$ cat config.mk
export PLATFORM = ihp-sg13g2
export DESIGN_NAME = complex_bfly_addsub
export DESIGN_NICKNAME = d
export VERILOG_FILES = /design/src/rtl/complex_bfly_addsub.sv
export SDC_FILE = /design/constraint.sdc
export NUM_CORES = 1
export LEC_CHECK = 0
export ABC_CLOCK_PERIOD_IN_PS = 3530
export BUFFER_PORTS_ARGS = -buffer_cell sg13g2_buf_2
export CAP_MARGIN = 25
export CORE_ASPECT_RATIO = 1.25
export CORE_UTILIZATION = 40
export CTS_CLUSTER_SIZE = 7
export DETAILED_ROUTE_END_ITERATION = 16
export GPL_TIMING_DRIVEN = 0
export SLEW_MARGIN = 20
export SYNTH_ARGS = -nofsm -noshare
export SYNTH_HDL_FRONTEND = slang
export SYNTH_SLANG_ARGS = --single-unit
$ cat constraint.sdc
create_clock -name CLK -period 3.53 [get_ports CLK]
set_input_delay 0.8825 -clock CLK [delete_from_list [all_inputs] [get_ports CLK]]
set_output_delay 0.8825 -clock CLK [all_outputs]
set_load 0.05 [all_outputs]
$ cat src/rtl/complex_bfly_addsub.sv
// Radix-2 butterfly add/subtract stage: A+B and A-B on complex operands with
// optional 1/2 scaling, fraction alignment, saturate/wrap and a sticky overflow flag.
module complex_bfly_addsub #(
  parameter int IN_W     = 13,
  parameter int IN_FRAC  = 8,
  parameter int OUT_W    = 13,
  parameter int OUT_FRAC = 8,
  parameter int PIPE     = 2,
  parameter int SAT      = 1
) (
  input  logic                    CLK,
  input  logic                    RST,
  input  logic                    in_valid,
  output logic                    in_ready,
  input  logic signed [IN_W-1:0]  a_re,
  input  logic signed [IN_W-1:0]  a_im,
  input  logic signed [IN_W-1:0]  b_re,
  input  logic signed [IN_W-1:0]  b_im,
  input  logic                    scale,
  output logic                    out_valid,
  input  logic                    out_ready,
  output logic signed [OUT_W-1:0] sum_re,
  output logic signed [OUT_W-1:0] sum_im,
  output logic signed [OUT_W-1:0] dif_re,
  output logic signed [OUT_W-1:0] dif_im,
  output logic                    ovf,
  input  logic                    ovf_clr
);

  localparam int SHIFT = IN_FRAC - OUT_FRAC;
  localparam int XW    = IN_W + 2;
  localparam int WW    = ((XW > OUT_W) ? XW : OUT_W) + 1;
  localparam int PW    = 4 * OUT_W + 1;

  localparam logic signed [WW-1:0] MAX_V = {{(WW-OUT_W+1){1'b0}}, {(OUT_W-1){1'b1}}};
  localparam logic signed [WW-1:0] MIN_V = {{(WW-OUT_W+1){1'b1}}, {(OUT_W-1){1'b0}}};
  localparam logic signed [XW-1:0] ONE   = {{(XW-1){1'b0}}, 1'b1};

  // Returns {overflow, formatted value}; overflow is judged on the aligned value
  // before saturation so it is reported identically in saturate and wrap modes.
  function automatic logic [OUT_W:0] fmt(input logic signed [IN_W:0] x, input logic sc);
    logic signed [XW-1:0]    ext;
    logic signed [XW-1:0]    scl;
    logic signed [XW-1:0]    aln;
    logic signed [WW-1:0]    wide;
    logic                    o;
    logic signed [OUT_W-1:0] res;
    ext  = XW'(x);
    scl  = sc ? ((ext + ONE) >>> 1) : ext;
    aln  = scl >>> SHIFT;
    wide = WW'(aln);
    o    = (wide > MAX_V) || (wide < MIN_V);
    if (o && (SAT != 0))
      res = wide[WW-1] ? MIN_V[OUT_W-1:0] : MAX_V[OUT_W-1:0];
    else
      res = wide[OUT_W-1:0];
    return {o, res};
  endfunction

  logic signed [IN_W:0] s_re;
  logic signed [IN_W:0] s_im;
  logic signed [IN_W:0] d_re;
  logic signed [IN_W:0] d_im;

  assign s_re = (IN_W+1)'(a_re) + (IN_W+1)'(b_re);
  assign s_im = (IN_W+1)'(a_im) + (IN_W+1)'(b_im);
  assign d_re = (IN_W+1)'(a_re) - (IN_W+1)'(b_re);
  assign d_im = (IN_W+1)'(a_im) - (IN_W+1)'(b_im);

  logic [OUT_W:0] f_sr;
  logic [OUT_W:0] f_si;
  logic [OUT_W:0] f_dr;
  logic [OUT_W:0] f_di;

  assign f_sr = fmt(s_re, scale);
  assign f_si = fmt(s_im, scale);
  assign f_dr = fmt(d_re, scale);
  assign f_di = fmt(d_im, scale);

  // Stage payload: {overflow, sum_re, sum_im, dif_re, dif_im}
  logic [PW-1:0] pay_in;

  assign pay_in = {f_sr[OUT_W] | f_si[OUT_W] | f_dr[OUT_W] | f_di[OUT_W],
                   f_sr[OUT_W-1:0], f_si[OUT_W-1:0], f_dr[OUT_W-1:0], f_di[OUT_W-1:0]};

  logic [PIPE-1:0] vld;
  logic [PW-1:0]   pay [PIPE];
  logic            adv;
  logic            xfer;

  // Handshake: a transfer happens on any edge where valid && ready. in_ready
  // depends only on out_valid and out_ready, so the whole pipeline advances or
  // stalls as one and in_valid never feeds in_ready combinationally.
  assign out_valid = vld[PIPE-1];
  assign in_ready  = !out_valid || out_ready;
  assign adv       = in_ready;
  assign xfer      = out_valid && out_ready;

  always_ff @(posedge CLK or posedge RST) begin
    if (RST) begin
      vld <= '0;
      for (int i = 0; i < PIPE; i++) pay[i] <= '0;
    end else if (adv) begin
      vld[0] <= in_valid;
      pay[0] <= pay_in;
      for (int i = 1; i < PIPE; i++) begin
        vld[i] <= vld[i-1];
        pay[i] <= pay[i-1];
      end
    end
  end

  assign sum_re = pay[PIPE-1][4*OUT_W-1 -: OUT_W];
  assign sum_im = pay[PIPE-1][3*OUT_W-1 -: OUT_W];
  assign dif_re = pay[PIPE-1][2*OUT_W-1 -: OUT_W];
  assign dif_im = pay[PIPE-1][OUT_W-1:0];

  // Set wins over clear when both land on the same edge.
  always_ff @(posedge CLK or posedge RST) begin
    if (RST)
      ovf <= 1'b0;
    else if (xfer && pay[PIPE-1][PW-1])
      ovf <= 1'b1;
    else if (ovf_clr)
      ovf <= 1'b0;
  end

endmodule

==> flow_summary.ini, run 1 <==
[status]
outcome = finished, violations left
violations = fanout limit

[grt]
grt_max_degree = 17
antenna_found_initial = 0
metal4_usage = 0.00240
busiest_layer = Metal2
overflow = 0
grt_use_metal3 = 0.141
grt_pass1_wl_um = 66000
grt_usage = 0.0918
grt_pass1_vias = 10100
grt_use_metal2 = 0.235

[route]
drcViolationCount = 0
drtPass1Iterations = 5
metal3_length_um = 18900
drt_first_iter_violations = 900
routed_wl_um = 42900
ant_nets = 0
routed_via_density = 6.46
metal2Wirelength_um = 21600
wl_per_cell_um = 26.7
vias = 10400
metal4WireLength_um = 2390

[logic_synthesis]
synth_nets = 1467
synthDistinctLibCells = 38
synth_seq_cells = 109
synth_area_um2 = 17900
yosysSeqAreaShare = 0.298
synth_area_per_cell_um2 = 12.7
synth_cells = 1409
yosys_warnings = 1

[timing]
worst_slew_pin_slew_ns = 0.552
layout_min_cycle_time_ns = 3.36
finalWorstSetupSlack_ns = 0.166
fanout_violations = 1
report.final.slew_viol_count = 0
tns_ns = 0
max_freq_mhz = 297
holdWs_ns = 0.279
slew_headroom = 0.780
finalSetupViolCount = 0
hold_viol_final = 0
period_share = 0.953
clock_skew_ns = 0.00587

[min_path]
hp-class = reg2reg

[clock_tree]
clock-root-buffer = buf_8
clock_sinks = 109
clk_path_buf_depth = 2
hold_buffers = 0
cts-buffers-inserted = 17
cts_htree_levels = 4
path_clk_slew_ns = 0.03
cts_tree = done
worst_skew_pair.late_latency_ns = 0.30

[place]
place_ws_ns = -0.180
hpwl_um = 35500
gp_congestion = 0.491
dpl_cell_area_um2 = 19300
placedCellCount = 1582
numPortBuffers = 77

[layout]
drive_gt1_frac = 0.0970
utilization = 0.456
diodes = 0
nets = 1666
final_area_um2 = 20100
finalNonFillerCells = 1609
final_common_cell = buf_1
final_cell_mix = 246 x buf_1, 147 x o21ai_1, 128 x nand2_1
syn_to_final_growth_pct = 12.5

[floorplan]
taps = 0
die_height_um = 272
core_um2 = 44200
die_w_um = 224
initial_core_util = 0.405
ios = 113
dieArea_um2 = 60900
num_rows = 62

[worst_setup_path]
critical_path_arrival_ns = 3.53
start_kind = input pin
worstPathRequired_ns = 3.69
cp_max_fo = 8
cp-end-kind = register
crit_type = in2reg

[power_and_ir_drop]
p_leak_nw = 1580
ir_drop_uv = 6320
power_mw = 4.61
powerDensity_nw_per_um2 = 229

[run]
max-cap-violations = 0
[power breakdown]
part	switching, mW	total, mW	internal (mW)
Clock	0.333	1.01	0.680
Combinational	0.903	1.45	0.549
Sequential	0.0930	2.15	2.05
[worst paths after layout]
path | startpoint | to | slack (ns) | cells after the start
hold reg to reg | dif_im[3] | dif_im[3] | 0.28 | 2
setup / recovery | b_im[0] | pay[58] | 0.17 | 20
min in group asynchronous | RST | vld[1] | 1.09 | 4
max in group asynchronous | RST | pay[55] | 1.85 | 6
setup reg to reg | vld[1] | pay[98] | 1.66 | 10
hold / removal | dif_im[3] | dif_im[3] | 0.28 | 2
[state kept, by name, summed over array words and instances, names as in the netlist]
signal,count
pay,54
dif_im,13
dif_re,13
sum_im,13
sum_re,13
vld,2
ovf,1
[logic make-up (layout without fill, tap and decap cells)]
kind of cell              Yosys count  after routing  share of synthesized area
muxes                              52             52                     0.0527
DFF                               109            109                      0.298
buffers and inverters             254            454                      0.107
AOI/OAI and AO/OA                 385            385                      0.219
and+or+nand+nor                   536            536                      0.263
xor gates and xnor gates           73             73                     0.0592
[layer usage]
layer | part of all wire | vias up
Metal2 | 0.50 | 4757
Metal5 | 0.00028 | -
Metal1 | - | 5289
Metal3 | 0.44 | 349
Metal4 | 0.056 | 2
[area by class of cell]
type | count | area (µm²)
Timing Repair Buffer | 180 | 1460
Buffer | 185 | 1540
Fill cell | 2848 | 24100
Inverter | 69 | 377
Clock buffer | 17 | 749
Clock inverter | 3 | 16.3
Sequential cell | 109 | 5340
Multi-Input combinational cell | 1046 | 10700
[Yosys cell counts (all sizes together)]
cell | number | area share
xor2 | 17 | 0.014
xnor2 | 56 | 0.045
a21oi | 116 | 0.059
nand3 | 37 | 0.019
a22oi | 49 | 0.030
or4 | 7 | 0.0057
o21ai | 147 | 0.074
nand4 | 11 | 0.0067
inv | 69 | 0.021
nor3 | 53 | 0.028
nand2b | 43 | 0.022
buf | 185 | 0.086
nand2 | 128 | 0.052
a221oi | 36 | 0.029
and2 | 29 | 0.015
nor2 | 124 | 0.051
nor4 | 17 | 0.013
or3 | 10 | 0.0071
and4 | 4 | 0.0032
nor2b | 33 | 0.017
dfrbpq | 109 | 0.30
a21o | 37 | 0.026
mux2 | 52 | 0.053
nand3b | 9 | 0.0064
or2 | 22 | 0.011
and3 | 9 | 0.0064
[timing repair]
| item | 4_1_cts | 5_1_grt |
|---|---|---|
| resized for setup | 0 | 3 |
| endpoints found under the hold margin | 0 | 0 |
| setup buffers | 0 | 7 |
| setup endpoints to repair | 0 | 13 |
[critical path, stage by stage]
cell and delay, ns:
buf_16 0.05, buf_1 0.15, nor2b_2 0.20, o21ai_1 0.16
a21o_1 0.19, a221oi_1 0.18, buf_4 0.14, buf_2 0.12
nor3_1 0.07, a21oi_1 0.07, nand4_1 0.19, buf_4 0.14
or4_1 0.18, buf_4 0.09, nor3_2 0.17, o21ai_1 0.10
and2_2 0.12, buf_8 0.08, buf_1 0.13, a22oi_1 0.11
No activity file was read; power rests on OpenSTA's default activity.
==> run 2: changes to the inputs <==
--- a/config.mk
+++ b/config.mk
@@ -5,14 +5,17 @@
 export SDC_FILE = /design/constraint.sdc
 export NUM_CORES = 1
 export LEC_CHECK = 0
+export ABC_AREA = 1
 export ABC_CLOCK_PERIOD_IN_PS = 3530
 export BUFFER_PORTS_ARGS = -buffer_cell sg13g2_buf_2
 export CAP_MARGIN = 25
 export CORE_ASPECT_RATIO = 1.25
+export CORE_MARGIN = 22
 export CORE_UTILIZATION = 40
 export CTS_CLUSTER_SIZE = 7
 export DETAILED_ROUTE_END_ITERATION = 16
 export GPL_TIMING_DRIVEN = 0
+export REMOVE_ABC_BUFFERS = 1
 export SLEW_MARGIN = 20
 export SYNTH_ARGS = -nofsm -noshare
 export SYNTH_HDL_FRONTEND = slang
==> flow_summary.ini, run 2 <==
[status]
outcome = finished, violations left
violations = fanout limit

[place]
gp_congestion = 0.538
place_ws_ns = 0.0960
numPortBuffers = 112
hpwl_um = 22500
placedCellCount = 1108
dpl_cell_area_um2 = 14100

[logic_synthesis]
synth_ff_type = dfrbpq_1
synth_area_um2 = 13300
synth_area_leader_cell = dfrbpq_1
synth_cells = 1011
synth_top_area_frac = 0.403
yosysMostFrequentCell = nand2_1
synthTopCellsByArea = dfrbpq_1 40%, nand2_1 12%, o21ai_1 7.7%, xnor2_1 5.1%, inv_1 5.1%
synthDistinctLibCells = 31
yosysSeqAreaShare = 0.403
yosys_warnings = 1
synth_commonest_cells = 214 x nand2_1, 123 x inv_1, 112 x o21ai_1
synth_seq_cells = 109
synth_area_per_cell_um2 = 13.1

[timing]
hold_viol_final = 0
period_share = 0.866
rsz0062_at_grt = no
max_freq_mhz = 327
slew_headroom = 0.826
clock_skew_ns = 0.0160
finalSetupViolCount = 0
finalWorstSetupSlack_ns = 0.473
fanout_violations = 1
tns_ns = 0
holdWs_ns = 0.287
worst_slew_pin_slew_ns = 0.438
layout_min_cycle_time_ns = 3.06
report.final.slew_viol_count = 0

[min_path]
hp-class = reg2reg
hp-start = vld[0]
min_to = vld[1]
hold_path_depth = 2

[layout]
final_area_um2 = 14900
finalNonFillerCells = 1128
utilization = 0.456
syn_to_final_growth_pct = 12.1
largest_reg_flops = 54
diodes = 0
final_cell_mix = 214 x nand2_1, 126 x inv_1, 112 x o21ai_1, 112 x buf_2, 109 x dfrbpq_1
drive_gt1_frac = 0.191
largest_register = pay
final_common_cell = nand2_1
nets = 1185

[clock_tree]
path_clk_slew_ns = 0.03
clock-root-buffer = buf_8
worst_skew_pair.late_latency_ns = 0.31
cts_htree_levels = 4
hold_buffers = 0
cts_resized = 0
cts.repair_timing.setup_buffer_count = 0
clock_sinks = 109
cts_tree = done
clk_path_buf_depth = 2
cts-buffers-inserted = 17

[run]
max-cap-violations = 0

[route]
vias = 6300
ant_nets = 0
drtPass1Iterations = 4
drt_first_iter_violations = 289
routed_wl_um = 27300
drcViolationCount = 0
routed_via_density = 5.59
wl_per_cell_um = 24.2

[floorplan]
ios = 113
initial_core_util = 0.407
core_um2 = 32600
dieArea_um2 = 51200
num_rows = 53
die_height_um = 248
taps = 0
die_w_um = 207

[power_and_ir_drop]
power_mw = 4.21
ir_drop_uv = 3020
p_leak_nw = 1190
powerDensity_nw_per_um2 = 283

[worst_setup_path]
worstSetupStartpoint = b_re[1]
crit_path_max_incr_delay_ns = 0.21
crit_slowest_cell = xnor2_1
rr_worst_depth = 10
worstReg2RegStart = vld[1]
path_common_cell = nand2_2
rrSetupSlack_ns = 1.84
cp_top_family = simple AND/OR/NAND/NOR gates
start_kind = input pin
cp-end-kind = register
cp_max_fo = 8
worstPathRequired_ns = 3.72
r2r-end = pay[63]
worst-path-buf-inv = 2
critical_path_arrival_ns = 3.25
crit_type = in2reg

[grt]
grt_pass1_vias = 6348
antenna_found_initial = 0
overflow = 0
grt_max_degree = 17
grt_pass1_wl_um = 42000
grt_usage = 0.0723
[run 2: changes by cell type in the layout (fill, tap and decap cells not counted), moves of 42 or more]
cell | before | now
buf_1 | 246 | 71
nand2_1 | 128 | 214
nor3_1 | 49 | 7
inv_1 | 71 | 126
a21oi_1 | 113 | 15
nor2_1 | 122 | 59
[run 2: power by group]
part	switching, mW	internal, mW
clock	0.368	0.682
sequential	0.0748	2.02
combinational	0.706	0.352
total	1.15	3.06
[run 2: worst register-to-register path: stages, from the launching register on]
cell and delay [ns]:
dfrbpq_1 0.19, nor2b_1 0.10, buf_1 0.17, buf_1 0.18
inv_1 0.08, buf_1 0.16, buf_1 0.20, nand2_2 0.11
buf_1 0.25, o21ai_1 0.10, nand2_1 0.05
[run 2: worst max path at each step]
stage,depth (start not counted),endpoint
2_1_floorplan,2,in_ready
3_3_place_gp,4,in_ready
3_5_place_dp,26,pay[105]
4_1_cts,26,pay[105]
5_1_grt,26,pay[105]
6_report,26,pay[105]
[run 2: final cells by class]
class	count	area, µm²
clock inverter	3	16.3
inverter	139	786
sequential	109	5340
clock buffer	17	749
timing repair buffer	183	1530
fill	2022	17700
multi-input combinational	677	6430
[run 2: layer usage]
layer,part of all wire,track usage,vias to the layer above,routed length (µm)
Metal1,-,-,3458,-
Metal2,0.54,0.186,2757,14900
Metal5,0,0,-,0
Metal3,0.43,0.111,85,11800
Metal4,0.023,0.000600,0,641
[run 2: cells by family (layout without fill, tap and decap cells)]
kind of cell / after synthesis / count (layout) / share of synthesized area
flops: 109 / 109 / 0.403
xor+xnor: 69 / 69 / 0.0756
mux: 14 / 14 / 0.0192
simple gates: 422 / 422 / 0.263
compound gates: 172 / 172 / 0.127
buf+inv: 225 / 342 / 0.112
==> run 3: changes to the inputs <==
--- a/config.mk
+++ b/config.mk
@@ -6,11 +6,10 @@
 export NUM_CORES = 1
 export LEC_CHECK = 0
 export ABC_AREA = 1
-export ABC_CLOCK_PERIOD_IN_PS = 3530
+export ABC_CLOCK_PERIOD_IN_PS = 3100
 export BUFFER_PORTS_ARGS = -buffer_cell sg13g2_buf_2
 export CAP_MARGIN = 25
 export CORE_ASPECT_RATIO = 1.25
-export CORE_MARGIN = 22
 export CORE_UTILIZATION = 40
 export CTS_CLUSTER_SIZE = 7
 export DETAILED_ROUTE_END_ITERATION = 16
==> constraint.sdc (replaced) <==
create_clock -name CLK -period 3.1 [get_ports CLK]
set_input_delay 0.775 -clock CLK [delete_from_list [all_inputs] [get_ports CLK]]
set_output_delay 0.775 -clock CLK [all_outputs]
set_load 0.05 [all_outputs]
==> flow_summary.ini, run 3 (synthesis results as in run 2) <==
[timing]
report.final.slew_viol_count = 0
layout_min_cycle_time_ns = 2.86
worst_slew_pin_slew_ns = 0.310
slew_headroom = 0.876
hold_viol_final = 0
finalSetupViolCount = 0
max_freq_mhz = 349
clock_skew_ns = 0.0176
rsz0062_at_grt = no
fanout_violations = 1
finalWorstSetupSlack_ns = 0.236
tns_ns = 0
period_share = 0.924

[route]
wl_per_cell_um = 23.7
drt_first_iter_violations = 384
routed_wl_um = 26900
metal2Wirelength_um = 14700
routed_via_density = 5.56
drtPass1Iterations = 5
vias = 6313
metal3_length_um = 11500
ant_nets = 0
drcViolationCount = 0
metal4WireLength_um = 665

[worst_setup_path]
cp_max_fo = 8
critical_path_arrival_ns = 3.03
cp-end-kind = register
worstPathRequired_ns = 3.27
crit_type = in2reg
start_kind = input pin

[floorplan]
die_w_um = 198
dieArea_um2 = 47200
core_um2 = 32500
taps = 0
initial_core_util = 0.408
num_rows = 53
ios = 113
die_height_um = 239

[clock_tree]
clk_path_buf_depth = 2
clock-root-buffer = buf_8
cts_tree = done
clock_sinks = 109
cts-buffers-inserted = 17
path_clk_slew_ns = 0.03
cts_htree_levels = 4
worst_skew_pair.late_latency_ns = 0.31

[power_and_ir_drop]
powerDensity_nw_per_um2 = 321
p_clk_frac = 0.248
p_leak_nw = 1170
ir_drop_uv = 5500
power_mw = 4.79
p_sw_frac = 0.272
power.share.combinational = 0.252
seqPwrFrac = 0.499
switchingPower_mw = 1.30
internal_power_mw = 3.49

[grt]
grt_pass1_wl_um = 42000
antenna_found_initial = 0
grt_max_degree = 17
overflow = 0
grt_usage = 0.0771
grt_pass1_vias = 6403

[place]
gp_congestion = 0.542
place_ws_ns = -0.213
dpl_cell_area_um2 = 14100
numPortBuffers = 112
hpwl_um = 22100

[run]
max-cap-violations = 0

[status]
violations = fanout limit
outcome = finished, violations left

[layout]
largest_register = pay
final_cell_mix = 214 x nand2_1, 126 x inv_1, 114 x buf_2
syn_to_final_growth_pct = 12.7
diodes = 0
final_area_um2 = 14900
final_common_cell = nand2_1
utilization = 0.459
nets = 1193
largest_reg_flops = 54
drive_gt1_frac = 0.193

[min_path]
hp-class = reg2reg
-- run 3: changes by cell type in the layout (fill, tap and decap cells not counted), sizes merged --
cell,delta
buf,+8
-- run 3: power by group through the flow --
stage	logic, mW	clock network, mW	registers, mW
after global routing	1.33	1.27	2.41
after global placement	1.21	0	2.42
after detailed placement	1.22	0	2.41
after CTS	1.22	1.21	2.39
after floorplan	0.593	0	2.69
final	1.21	1.19	2.39
-- run 3: worst paths after layout --
kind | startpoint | end | slack (ns) | cells past startpoint
setup / recovery | a_im[1] | pay[105] | 0.24 | 27
min in group asynchronous | RST | pay[77] | 1.06 | 4
hold reg to reg | vld[0] | vld[1] | 0.28 | 2
max in group asynchronous | RST | sum_im[10] | 1.17 | 7
setup reg to reg | vld[1] | pay[105] | 1.37 | 10
hold / removal | vld[0] | vld[1] | 0.28 | 2
-- run 3: metrics by stage --
step	hold WS [ns]	instances
floorplan	0.266	925
finish	0.284	1136
CTS	0.286	1128
detailed placement	0.276	1108
global placement	0.277	1037
global route	0.302	1136
-- run 3: metal layers --
metal | global-route usage | share of wire
Metal5 | 0 | 0
Metal4 | 0 | 0.025
Metal3 | 0.119 | 0.43
Metal2 | 0.197 | 0.55
-- run 3: cell type report --
class | instances | area [µm²]
inverter | 139 | 786
clock inverter | 3 | 16.3
clock buffer | 17 | 749
timing repair buffer | 191 | 1610
fill | 2037 | 17600
sequential | 109 | 5340
multi-input combinational | 677 | 6430
-- run 3: repair_timing --
action,in CTS,in global routing
hold buffers,0,0
resized for setup,0,4
setup endpoints to repair,0,11
setup buffers,0,8
-- run 3: critical path, cell delays in order --
cell and delay [ns]:
buf_2 0.08, xor2_1 0.21, buf_1 0.13, xor2_1 0.10
inv_1 0.06, nor2_2 0.07, inv_2 0.04, nor2_2 0.05
inv_2 0.05, nor2_2 0.08, inv_2 0.05, nor2_2 0.06
inv_2 0.04, nor2_2 0.07, inv_2 0.04, nor2_2 0.09
nand2_2 0.10, nor2_2 0.09, nand2_2 0.09, nor2_2 0.12
nand2_2 0.07, nand2_2 0.05, nand3_1 0.15, nand2_2 0.11
buf_4 0.16, nor2_1 0.05, a21oi_1 0.06
